## config.mk

```make
export PLATFORM = ihp-sg13g2
export DESIGN_NAME = if_fetch_unit
export DESIGN_NICKNAME = d
export VERILOG_FILES = /design/src/rtl/proc_pkg.sv /design/src/rtl/if_fetch_unit.sv
export SDC_FILE = /design/constraint.sdc
export NUM_CORES = 1
export LEC_CHECK = 0
export BUFFER_PORTS_ARGS = -buffer_cell sg13g2_buf_2
export CAP_MARGIN = 10
export CORE_AREA = 22 22 193 196
export DETAILED_ROUTE_END_ITERATION = 8
export DIE_AREA = 0 0 215 218
export GPL_TIMING_DRIVEN = 0
export PLACE_DENSITY = 0.51
export SLEW_MARGIN = 20
export SYNTH_ARGS = -nofsm -noshare
export SYNTH_HDL_FRONTEND = slang
export SYNTH_SLANG_ARGS = --single-unit
export TNS_END_PERCENT = 1
```

## constraint.sdc

```tcl
create_clock -name clk -period 1.1 [get_ports clk]
set_input_delay 0.055 -clock clk [delete_from_list [all_inputs] [get_ports clk]]
set_output_delay 0.055 -clock clk [all_outputs]
set_load 0.05 [all_outputs]
```

## src/rtl/proc_pkg.sv

```systemverilog
// Shared processor definitions: datapath widths, PC increment and the
// fetch-stage state encoding.
package proc_pkg;

  localparam int INSTR_W = 32;
  localparam int ADDR_W  = 32;

  localparam logic [ADDR_W-1:0]  PC_STEP   = 32'd4;
  localparam logic [INSTR_W-1:0] NOP_INSTR = 32'b00111000100000000000000000000000;

  typedef enum logic [0:0] {
    FETCH = 1'b0,
    FAULT = 1'b1
  } fetch_state_t;

endpackage

```

## src/rtl/if_fetch_unit.sv

```systemverilog
// Instruction fetch stage: owns the PC, waits RD_WAIT cycles for memory to
// settle, then presents word+PC to decode and honours taken-branch redirects.
//
// Handshake: id_valid/id_instr/id_pc form a valid/ready pair. Once id_valid is
// high the payload holds until a cycle with id_ready=1 (transfer); a redirect
// withdraws it (flush). id_valid never depends combinationally on id_ready.
module if_fetch_unit
  import proc_pkg::*;
#(
  parameter logic [ADDR_W-1:0] RESET_PC = 32'd0,
  parameter int                RD_WAIT  = 0,
  parameter int                MEM_SIZE = 40
) (
  input  logic                clk,
  input  logic                reset,
  output logic [ADDR_W-1:0]   imem_addr,
  input  logic [INSTR_W-1:0]  imem_instr,
  output logic                id_valid,
  input  logic                id_ready,
  output logic [INSTR_W-1:0]  id_instr,
  output logic [ADDR_W-1:0]   id_pc,
  input  logic                br_taken,
  input  logic [ADDR_W-1:0]   br_target,
  output logic                fetch_fault,
  output fetch_state_t        dbg_state
);

  localparam logic [3:0]        WAIT_MAX  = 4'(RD_WAIT);
  localparam logic [ADDR_W-1:0] MEM_LIMIT = 32'(MEM_SIZE);

  logic [ADDR_W-1:0]  r_pc;
  logic [3:0]         r_wait_cnt;
  fetch_state_t       r_state;
  logic               r_id_valid;
  logic [INSTR_W-1:0] r_id_instr;
  logic [ADDR_W-1:0]  r_id_pc;
  logic               r_fault;

  logic w_in_fetch;
  logic w_wait_done;
  logic w_stall;
  logic w_redirect;
  logic w_capture;
  logic w_consume;
  logic w_out_of_range;
  logic w_misaligned;

  assign w_in_fetch     = (r_state == FETCH);
  assign w_wait_done    = (r_wait_cnt == WAIT_MAX);
  assign w_stall        = r_id_valid & ~id_ready;
  assign w_redirect     = w_in_fetch & br_taken;
  // Branch beats both capture and consume in the same cycle.
  assign w_capture      = w_in_fetch & w_wait_done & ~br_taken & ~w_stall;
  assign w_consume      = w_in_fetch & ~br_taken & r_id_valid & id_ready & ~w_capture;
  assign w_out_of_range = (r_pc >= MEM_LIMIT);
  assign w_misaligned   = (br_target[1:0] != 2'b00);

  always_ff @(posedge clk) begin
    if (reset) begin
      r_pc       <= RESET_PC;
      r_wait_cnt <= 4'd0;
      r_state    <= FETCH;
      r_id_valid <= 1'b0;
      r_id_instr <= '0;
      r_id_pc    <= '0;
      r_fault    <= 1'b0;
    end else if (w_redirect) begin
      r_wait_cnt <= 4'd0;
      r_id_valid <= 1'b0;
      // A misaligned target faults without moving the PC, so imem_addr freezes.
      if (w_misaligned) begin
        r_state <= FAULT;
        r_fault <= 1'b1;
      end else begin
        r_pc <= br_target;
      end
    end else if (w_capture) begin
      if (w_out_of_range) begin
        r_state    <= FAULT;
        r_fault    <= 1'b1;
        r_id_valid <= 1'b0;
      end else begin
        r_id_instr <= imem_instr;
        r_id_pc    <= r_pc;
        r_id_valid <= 1'b1;
        r_pc       <= r_pc + PC_STEP;
        r_wait_cnt <= 4'd0;
      end
    end else if (w_in_fetch) begin
      if (w_consume) begin
        r_id_valid <= 1'b0;
      end
      // The settle counter is frozen while decode is stalled.
      if (!w_stall && !w_wait_done) begin
        r_wait_cnt <= r_wait_cnt + 4'd1;
      end
    end
  end

  assign imem_addr   = r_pc;
  assign id_valid    = r_id_valid;
  assign id_instr    = r_id_instr;
  assign id_pc       = r_id_pc;
  assign fetch_fault = r_fault;
  assign dbg_state   = r_state;

endmodule

```

==> impl_metrics.yaml, run 1 <==
critical_path:
  r2r-start: "imem_addr[19]"
  reg2reg_setup_slack_ns: -0.32
  path_class: "register to register"
  crit_fanout: 8
  crit_path_end_kind: "register"
  critical_path_required_ns: 1.28
  cp-start-kind: "register"
  crit_family: "simple AND/OR/NAND/NOR gates"
  reg2reg_depth: 10
  crit_chain: "nor4_2, and4_1, buf_1, nand3_1, buf_8, buf_2, buf_8, buf_16, nand2_1, a21oi_2"
  worstPathArrival_ns: 1.60
  crit_slowest_cell: "dfrbpq_2"
  max_stage_delay_ns: 0.22
  crit_buf_inv: 5
  worst_setup_path_startpoint: "imem_addr[19]"
  cpMostUsedCell: "buf_8"
  timing.rr.end: "id_instr[17]"
power:
  power.density_nw_per_um2: 762
  irDropWorstVdd_v: 0.0193
  power.leakage_uw: 1.06
sta:
  worst_pin_slew_ns: 0.299
  drv_fanout: 1
  hold_viol_final: 0
  relSlewSlack: 0.881
  layout_setup_ws_ns: -0.321
  setup_violations: 96
  final_max_slew_viol_count: 0
  max_freq_ghz: 0.704
  finalCriticalPeriod_ns: 1.42
  rsz0062_at_grt: "true"
  fin_skew_ns: 0.0105
  tns_ns: -23.37
  period_share: 1.29
floorplanning:
  fp.dieH_um: 218
  coreArea_um2: 29100
  dieArea_um2: 46900
  start_util: 0.297
  taps: 0
  die_w_um: 215
  rows: 45
  io_pins: 167
finish:
  layout_common_cells: "buf_2 (176), tiehi (102), nand2_1 (83)"
  diodes: 0
  fin_util: 0.482
  layout_commonest_cell: "buf_2"
  syn2layout_area_growth_pct: 62.6
  drive_above_1_share: 0.354
  final_nets: 937
hold_path:
  holdPathEnd: "imem_addr[27]"
  holdPathStages: 3
  hp-class: "primary input to register"
  hold_path.startpoint: "br_target[27]"
drt:
  route.vias.total: 4653
  ant_nets: 0
  drt_iter0_markers: 177
  metal3WireLength_um: 11000
  wl_metal2_um: 13600
  highest_layer: "Metal4"
  via_per_inst: 5.28
  detail_route.wl_per_cell_um: 28.3
  drcViolationCount: 0
  wl_metal4_um: 382
  routed_wl_um: 24900
  first_pass_iters: 4
yosys:
  synth.distinct_cells: 30
  synthTopCellsByArea: "dfrbpq_1 (58%), nand2_1 (7.7%), a21oi_1 (6.1%)"
  yosys.area_share.simple: 0.234
  synthXorXnorAreaFrac: 0.00505
  synth_area_um2: 8620
  synth_warnings: 1
  synthMuxAreaShare: 0
  synth_top_cell_by_area: "dfrbpq_1"
  synth_compound_area_frac: 0.121
  postSynthAreaPerCell_um2: 18.1
  synthCells: 476
  synth_top_area_frac: 0.580
  ys_seq_elements: 102
  ys_seq_area_frac: 0.580
  synth_comb_area_leader: "simple AND/OR/NAND/NOR gates"
clock_network:
  clkLatencyLatePin_ns: 0.31
  cts_root_buffer: "buf_8"
  cts_tree: "done"
  cts.reportedPaths.clkPinSlew_ns: 0.03
  cts_buffers: 17
  htreeDepth: 4
  clock_sinks: 102
  cts_max_path_buffers: 2
place:
  portBuffers: 165
  gp_congestion: 0.546
  place_hpwl_um: 19100
  post-place-ws_ns: -0.987
global_routing:
  grt_pass1_wl_um: 36800
  overflow: 0
  globalRouteTotalUtil: 0.0713
  first_global_vias: 4926
  grt_max_degree: 17
  antenna_found_initial: 0
outcome:
  outcome: "complete, but fails checks"
  violations: "fanout limit, setup timing"
flow_run:
  maxCapViolations: 0
## worst max-delay path by stage
stage                     slack, ns  depth (start not counted)       endpoint
final                         -0.32                         10   id_instr[17]
after global routing          -0.40                         10   imem_addr[2]
after CTS                     -0.29                          9      id_pc[22]
after detailed placement      -0.99                          9  imem_addr[19]
after global placement        -0.38                          7  imem_addr[15]
after floorplan               -0.13                          5  imem_addr[30]
## cell type report
type / count / area [um^2]
Buffer: 32 / 617
Clock buffer: 22 / 786
Clock inverter: 10 / 54.4
Fill cell: 1682 / 15000
Inverter: 17 / 92.5
Multi-Input combinational cell: 324 / 3240
Sequential cell: 102 / 5060
Tie cell: 102 / 740
Timing Repair Buffer: 273 / 3430
## report_power, final
part / switching (uW) / internal, uW
combinational: 959 / 976
clock: 1150 / 2260
sequential: 82.1 / 5250
## worst register-to-register path, delay by kind of cell, from the launching register on
family                 cells  stage delay [ns]
AOI/OAI and AO/OA          1             0.06
and+or+nand+nor            4             0.55
buffers and inverters      5             0.48
DFF                        1             0.22
## layer usage
metal	track usage	vias to the layer above
Metal4	0	0
Metal3	0.112	63
Metal1	-	2445
Metal2	0.180	2145
Metal5	0	-
## registers in the layout, indices dropped and copies added, names as in the netlist
name / cells
id_instr: 32
id_pc: 32
imem_addr: 32
r_wait_cnt: 4
fetch_fault: 1
id_valid: 1
## cells by family after synthesis
family                 count (synthesis)
buffers and inverters                 49
AO/OA/AOI/OAI                        102
AND/OR/NAND/NOR                      219
flip-flops                           102
XOR/XNOR                               3
other                                  1
## what timing repair did
item,CTS,global route
pin swaps,43,26
resized for setup,106,30
endpoints found under the setup margin,101,101
setup buffers,16,14
endpoints found under the hold margin,45,0
hold buffers,46,0
## through the flow
| step | hold slack [ns] | instance area (um^2) | instances | total power (uW) |
|---|---|---|---|---|
| after floorplan | 0.161 | 9410 | 577 | 6200 |
| final | 0.0123 | 14000 | 882 | 10700 |
| after global placement | 0.227 | 10900 | 742 | 6610 |
| after global routing | 0.00246 | 14000 | 882 | 11000 |
| after CTS | 0.00376 | 13700 | 868 | 10600 |
| after detailed placement | 0.230 | 11100 | 774 | 6690 |
## cell usage after synthesis
cell type / number
nand2b_1: 2
buf_2: 6
nor2b_1: 5
and2_1: 32
or2_1: 7
nor4_2: 7
and4_1: 3
nor4_1: 14
nor2_2: 3
xor2_1: 3
buf_1: 16
o21ai_1: 17
nor2_1: 10
inv_1: 17
nand2_1: 92
a21o_1: 5
dfrbpq_1: 102
a22oi_1: 5
a221oi_1: 17
nand3_1: 14
tiehi: 1
buf_16: 1
buf_4: 1
nor3_1: 11
nand4_1: 8
nor3_2: 6
a21oi_1: 58
buf_8: 8
or4_1: 2
and3_1: 3
Power figures use the tool's default switching activity.
==> inputs of run 2 (changes only) <==
CORE_AREA = 22 22 153 169   (was 22 22 193 196)
CTS_CLUSTER_SIZE = 6   (was unset)
DIE_AREA = 0 0 175 191   (was 0 0 215 218)
PLACE_DENSITY = 0.75   (was 0.51)
==> run 2 against run 1 <==
The run still ends with fanout limit, setup timing unresolved. Worst hold slack better by 0.012 ns. Sequential cell count stayed put. Core utilization is 26 points higher. First-iteration DRC count is 130% higher. Die area is 29% lower. Final area is 0.60% lower. Non-clock buffer count is 4 higher. Sequential share of layout area is 0.24 points higher. Routed wire length is 2.9% higher. Combinational power is 3% lower. Final cell count is 0.34% higher. Clock power is 2% lower. Highest routed layer is now Metal5.
==> impl_metrics.yaml, run 2 (synthesis gave the netlist of run 1 again) <==
outcome:
  outcome: "complete, but fails checks"
  violations: "fanout limit, setup timing"
drt:
  wl_metal2_um: 14200
  routed_wl_um: 25700
  drcViolationCount: 0
  ant_nets: 0
  metal3WireLength_um: 10200
  detail_route.wl_per_cell_um: 29.0
  via_per_inst: 5.62
  first_pass_iters: 5
  route.vias.total: 4970
  drt_iter0_markers: 408
  wl_metal4_um: 1180
sta:
  finalCriticalPeriod_ns: 1.34
  tns_ns: -17.51
  max_freq_ghz: 0.746
  period_share: 1.22
  holdWs_ns: 0.0242
  final_max_slew_viol_count: 0
  drv_fanout: 1
  layout_setup_ws_ns: -0.240
  worst_pin_slew_ns: 0.289
  setup_violations: 96
  relSlewSlack: 0.885
  fin_skew_ns: 0.00556
  hold_viol_final: 0
  rsz0062_at_grt: "true"
critical_path:
  path_class: "register to register"
  crit_path_end_kind: "register"
  crit_fanout: 8
  reg2reg_setup_slack_ns: -0.24
  worstPathArrival_ns: 1.50
  cp-start-kind: "register"
  critical_path_required_ns: 1.26
clock_network:
  clkLatencyLatePin_ns: 0.30
  clock_sinks: 102
  cts_tree: "done"
  htreeDepth: 4
  cts_max_path_buffers: 2
  cts_root_buffer: "buf_8"
  cts.reportedPaths.clkPinSlew_ns: 0.03
  cts_buffers: 17
floorplanning:
  io_pins: 167
  die_w_um: 175
  fp.dieH_um: 191
  taps: 0
  coreArea_um2: 18800
  dieArea_um2: 33400
  rows: 38
  start_util: 0.460
power:
  irDropWorstVdd_v: 0.0104
  intPower_uw: 8400
  power.density_nw_per_um2: 759
  seqPwrFrac: 0.504
  p_sw_uw: 2180
  p_clk_frac: 0.317
  p_comb_frac: 0.179
  swShare: 0.206
  power.leakage_uw: 0.435
finish:
  stdcell_count: 885
  diodes: 0
  syn2layout_area_growth_pct: 61.7
  drive_above_1_share: 0.374
  stdcell_area_um2: 13900
  final_nets: 941
  layout_commonest_cell: "buf_2"
  layout_common_cells: "buf_2 (180), tiehi (102), nand2_1 (69)"
place:
  place_hpwl_um: 18100
  post-place-ws_ns: -0.957
  portBuffers: 165
  gp_congestion: 0.590
  numPlacedInstances: 774
  place_area_um2: 11100
hold_path:
  hp-class: "primary input to register"
global_routing:
  first_global_vias: 5011
  globalRouteTotalUtil: 0.101
  antenna_found_initial: 0
  grt_pass1_wl_um: 37500
  grt_max_degree: 17
  overflow: 0
flow_run:
  maxCapViolations: 0
## run 2: cell count changes in the layout (fill, tap and decap cells not counted), moves of 7 or more
cell     change
nand2_2     +14
nand2_1     -14
a21oi_1      -7
buf_1        +8
a21oi_2      +7
## run 2: metrics by stage
stage	total power (uW)	utilization
6_report	10600	0.743
3_3_place_gp	6570	0.582
5_1_grt	10900	0.743
4_1_cts	10500	0.725
3_5_place_dp	6660	0.594
2_1_floorplan	6200	-
## run 2: area by class of cell
| cell class | instances | area (um^2) |
|---|---|---|
| Buffer | 32 | 557 |
| Clock buffer | 21 | 778 |
| Clock inverter | 10 | 54.4 |
| Fill cell | 776 | 4810 |
| Inverter | 17 | 92.5 |
| Multi-Input combinational cell | 324 | 3320 |
| Sequential cell | 102 | 5060 |
| Tie cell | 102 | 740 |
| Timing Repair Buffer | 277 | 3340 |
## run 2: repair_timing
action,CTS,global route
gates resized for setup,109,37
setup endpoints to repair,101,96
pin swaps,48,36
hold buffers,45,0
setup buffers,15,20
hold endpoints to repair,44,0
## run 2: layer usage
layer,vias to the layer above,track usage,share of wire
Metal1,2454,-,-
Metal2,2298,0.272,0.55
Metal4,3,0.00451,0.046
Metal3,215,0.144,0.40
Metal5,-,0,0.00012
## run 2: final timing paths
path,to,start,cells past startpoint
max reg2reg,id_instr[23],imem_addr[4],9
min reg2reg,id_pc[25],id_pc[25],1
max,id_instr[23],imem_addr[4],9
min,imem_addr[29],br_target[29],4
## run 2: worst max-delay path, stage by stage, from the launching register on
cell and delay (ns):
dfrbpq_2 0.21, o21ai_1 0.14, and4_1 0.22, and3_1 0.15, buf_8 0.09, buf_16 0.08
buf_8 0.08, buf_16 0.07, nand2_1 0.07, a21oi_1 0.10
## run 2: power by group through the flow
stage	clock network (uW)	logic, uW	registers (uW)
after floorplan	0	582	5620
after global placement	0	1200	5370
after detailed placement	0	1290	5380
after CTS	3390	1760	5330
after global routing	3540	1990	5340
final	3350	1890	5330
==> inputs of run 3 (changes only) <==
CORE_AREA = 22 22 166 155   (was 22 22 153 169)
DIE_AREA = 0 0 188 177   (was 0 0 175 191)
PLACE_DENSITY = 0.76   (was 0.75)
==> run 3 against run 2 <==
The run still ends with fanout limit, setup timing unresolved. Clock skew increased by 0.00088 ns. Sequential share of layout area up 0.44 points. Worst hold slack worse by 0.014 ns. Critical path depth stayed put. Global-route usage fell by 0.45 points. Register-to-register slack worse by 0.07 ns. Non-clock buffer count fell by 7. Core utilization down 1.8 points. Final area down 1.3%. Via count decreased by 1.9%. Die area is 0.45% lower. Routed wire length decreased by 3.0%.
==> impl_metrics.yaml, run 3 (synthesis gave the netlist of run 1 again) <==
sta:
  final_max_slew_viol_count: 0
  layout_setup_ws_ns: -0.315
  period_share: 1.29
  rsz0062_at_grt: "true"
  fin_skew_ns: 0.00644
  finalCriticalPeriod_ns: 1.41
  setup_violations: 96
  drv_fanout: 1
  max_freq_ghz: 0.707
  tns_ns: -23.94
  relSlewSlack: 0.893
  worst_pin_slew_ns: 0.269
  hold_viol_final: 0
finish:
  layout_commonest_cell: "buf_2"
  syn2layout_area_growth_pct: 59.6
  final_nets: 934
  layout_common_cells: "buf_2 (180), tiehi (102), nand2_1 (83)"
  fin_util: 0.725
  drive_above_1_share: 0.353
  diodes: 0
  stdcell_area_um2: 13800
clock_network:
  clkLatencyLatePin_ns: 0.29
  cts_buffers: 17
  cts_max_path_buffers: 2
  cts.reportedPaths.clkPinSlew_ns: 0.03
  cts_root_buffer: "buf_8"
  clock_sinks: 102
  cts_tree: "done"
  htreeDepth: 4
critical_path:
  path_class: "register to register"
  worstPathArrival_ns: 1.58
  crit_fanout: 8
  cp-start-kind: "register"
  critical_path_required_ns: 1.27
  crit_path_end_kind: "register"
  reg2reg_setup_slack_ns: -0.31
drt:
  route.vias.total: 4877
  routed_wl_um: 24900
  ant_nets: 0
  drcViolationCount: 0
  drt_iter0_markers: 290
  detail_route.wl_per_cell_um: 28.4
  first_pass_iters: 5
  via_per_inst: 5.55
flow_run:
  maxCapViolations: 0
place:
  gp_congestion: 0.601
  place_hpwl_um: 17900
  place_area_um2: 11100
  portBuffers: 165
  post-place-ws_ns: -0.980
floorplanning:
  start_util: 0.454
  dieArea_um2: 33300
  rows: 35
  die_w_um: 188
  coreArea_um2: 19000
  io_pins: 167
  fp.dieH_um: 177
  taps: 0
power:
  irDropWorstVdd_v: 0.0500
  power_uw: 10600
  power.density_nw_per_um2: 768
  power.leakage_uw: 0.460
global_routing:
  overflow: 0
  antenna_found_initial: 0
  globalRouteTotalUtil: 0.0966
  grt_max_degree: 17
  grt_pass1_wl_um: 35900
  first_global_vias: 4805
hold_path:
  hp-class: "primary input to register"
outcome:
  violations: "fanout limit, setup timing"
  outcome: "complete, but fails checks"
==> run 3: cell count changes in the layout (fill, tap and decap cells not counted), moves of 2 or more <==
cell,delta
a21oi_1,+8
a21oi_2,-8
buf_1,-3
dfrbpq_1,+2
dfrbpq_2,-2
dlygate4sd3_1,-4
nand2_1,+14
nand2_2,-14
nor4_1,-2
nor4_2,+2
==> run 3: final cells by class <==
type,instances,area [um^2]
Clock buffer,21,778
Tie cell,102,740
Buffer,32,521
Fill cell,788,5220
Inverter,17,92.5
Multi-Input combinational cell,324,3260
Sequential cell,102,5060
Clock inverter,10,54.4
Timing Repair Buffer,270,3260
==> run 3: final timing paths <==
check,cells past startpoint,start,endpoint
setup / recovery,9,imem_addr[3],id_instr[26]
setup reg to reg,9,imem_addr[3],id_instr[26]
hold / removal,3,br_target[2],imem_addr[2]
hold reg to reg,1,id_pc[19],id_pc[19]
==> run 3: where the power goes <==
group          switching, uW  internal (uW)
sequential              82.2           5250
clock                   1140           2240
combinational            962            889
==> run 3: per-stage QoR <==
| step | instances | hold WS, ns |
|---|---|---|
| after floorplan | 577 | 0.161 |
| after global placement | 742 | 0.226 |
| after detailed placement | 774 | 0.233 |
| after CTS | 861 | 0.0000142 |
| after global routing | 878 | 0.00121 |
| final | 878 | 0.00990 |
==> run 3: worst max-delay path, cell delays in order (launching register included) <==
cell      delay, ns
dfrbpq_2       0.21
o21ai_1        0.15
and4_2         0.25
buf_8          0.09
nand3_1        0.15
buf_8          0.13
buf_2          0.10
buf_8          0.09
nand2_1        0.06
a21oi_2        0.06
==> run 3: layer usage <==
layer | wire length [um] | GRT usage
Metal2 | 13500 | 0.256
Metal3 | 10200 | 0.141
Metal4 | 1140 | 0.00521
Metal5 | 24 | 0
==> run 3: timing repair <==
item / in CTS / in global routing
resized for setup: 100 / 26
hold buffers: 41 / 0
endpoints found under the setup margin: 101 / 99
setup buffers: 15 / 17
pin swaps: 40 / 13
endpoints found under the hold margin: 40 / 0
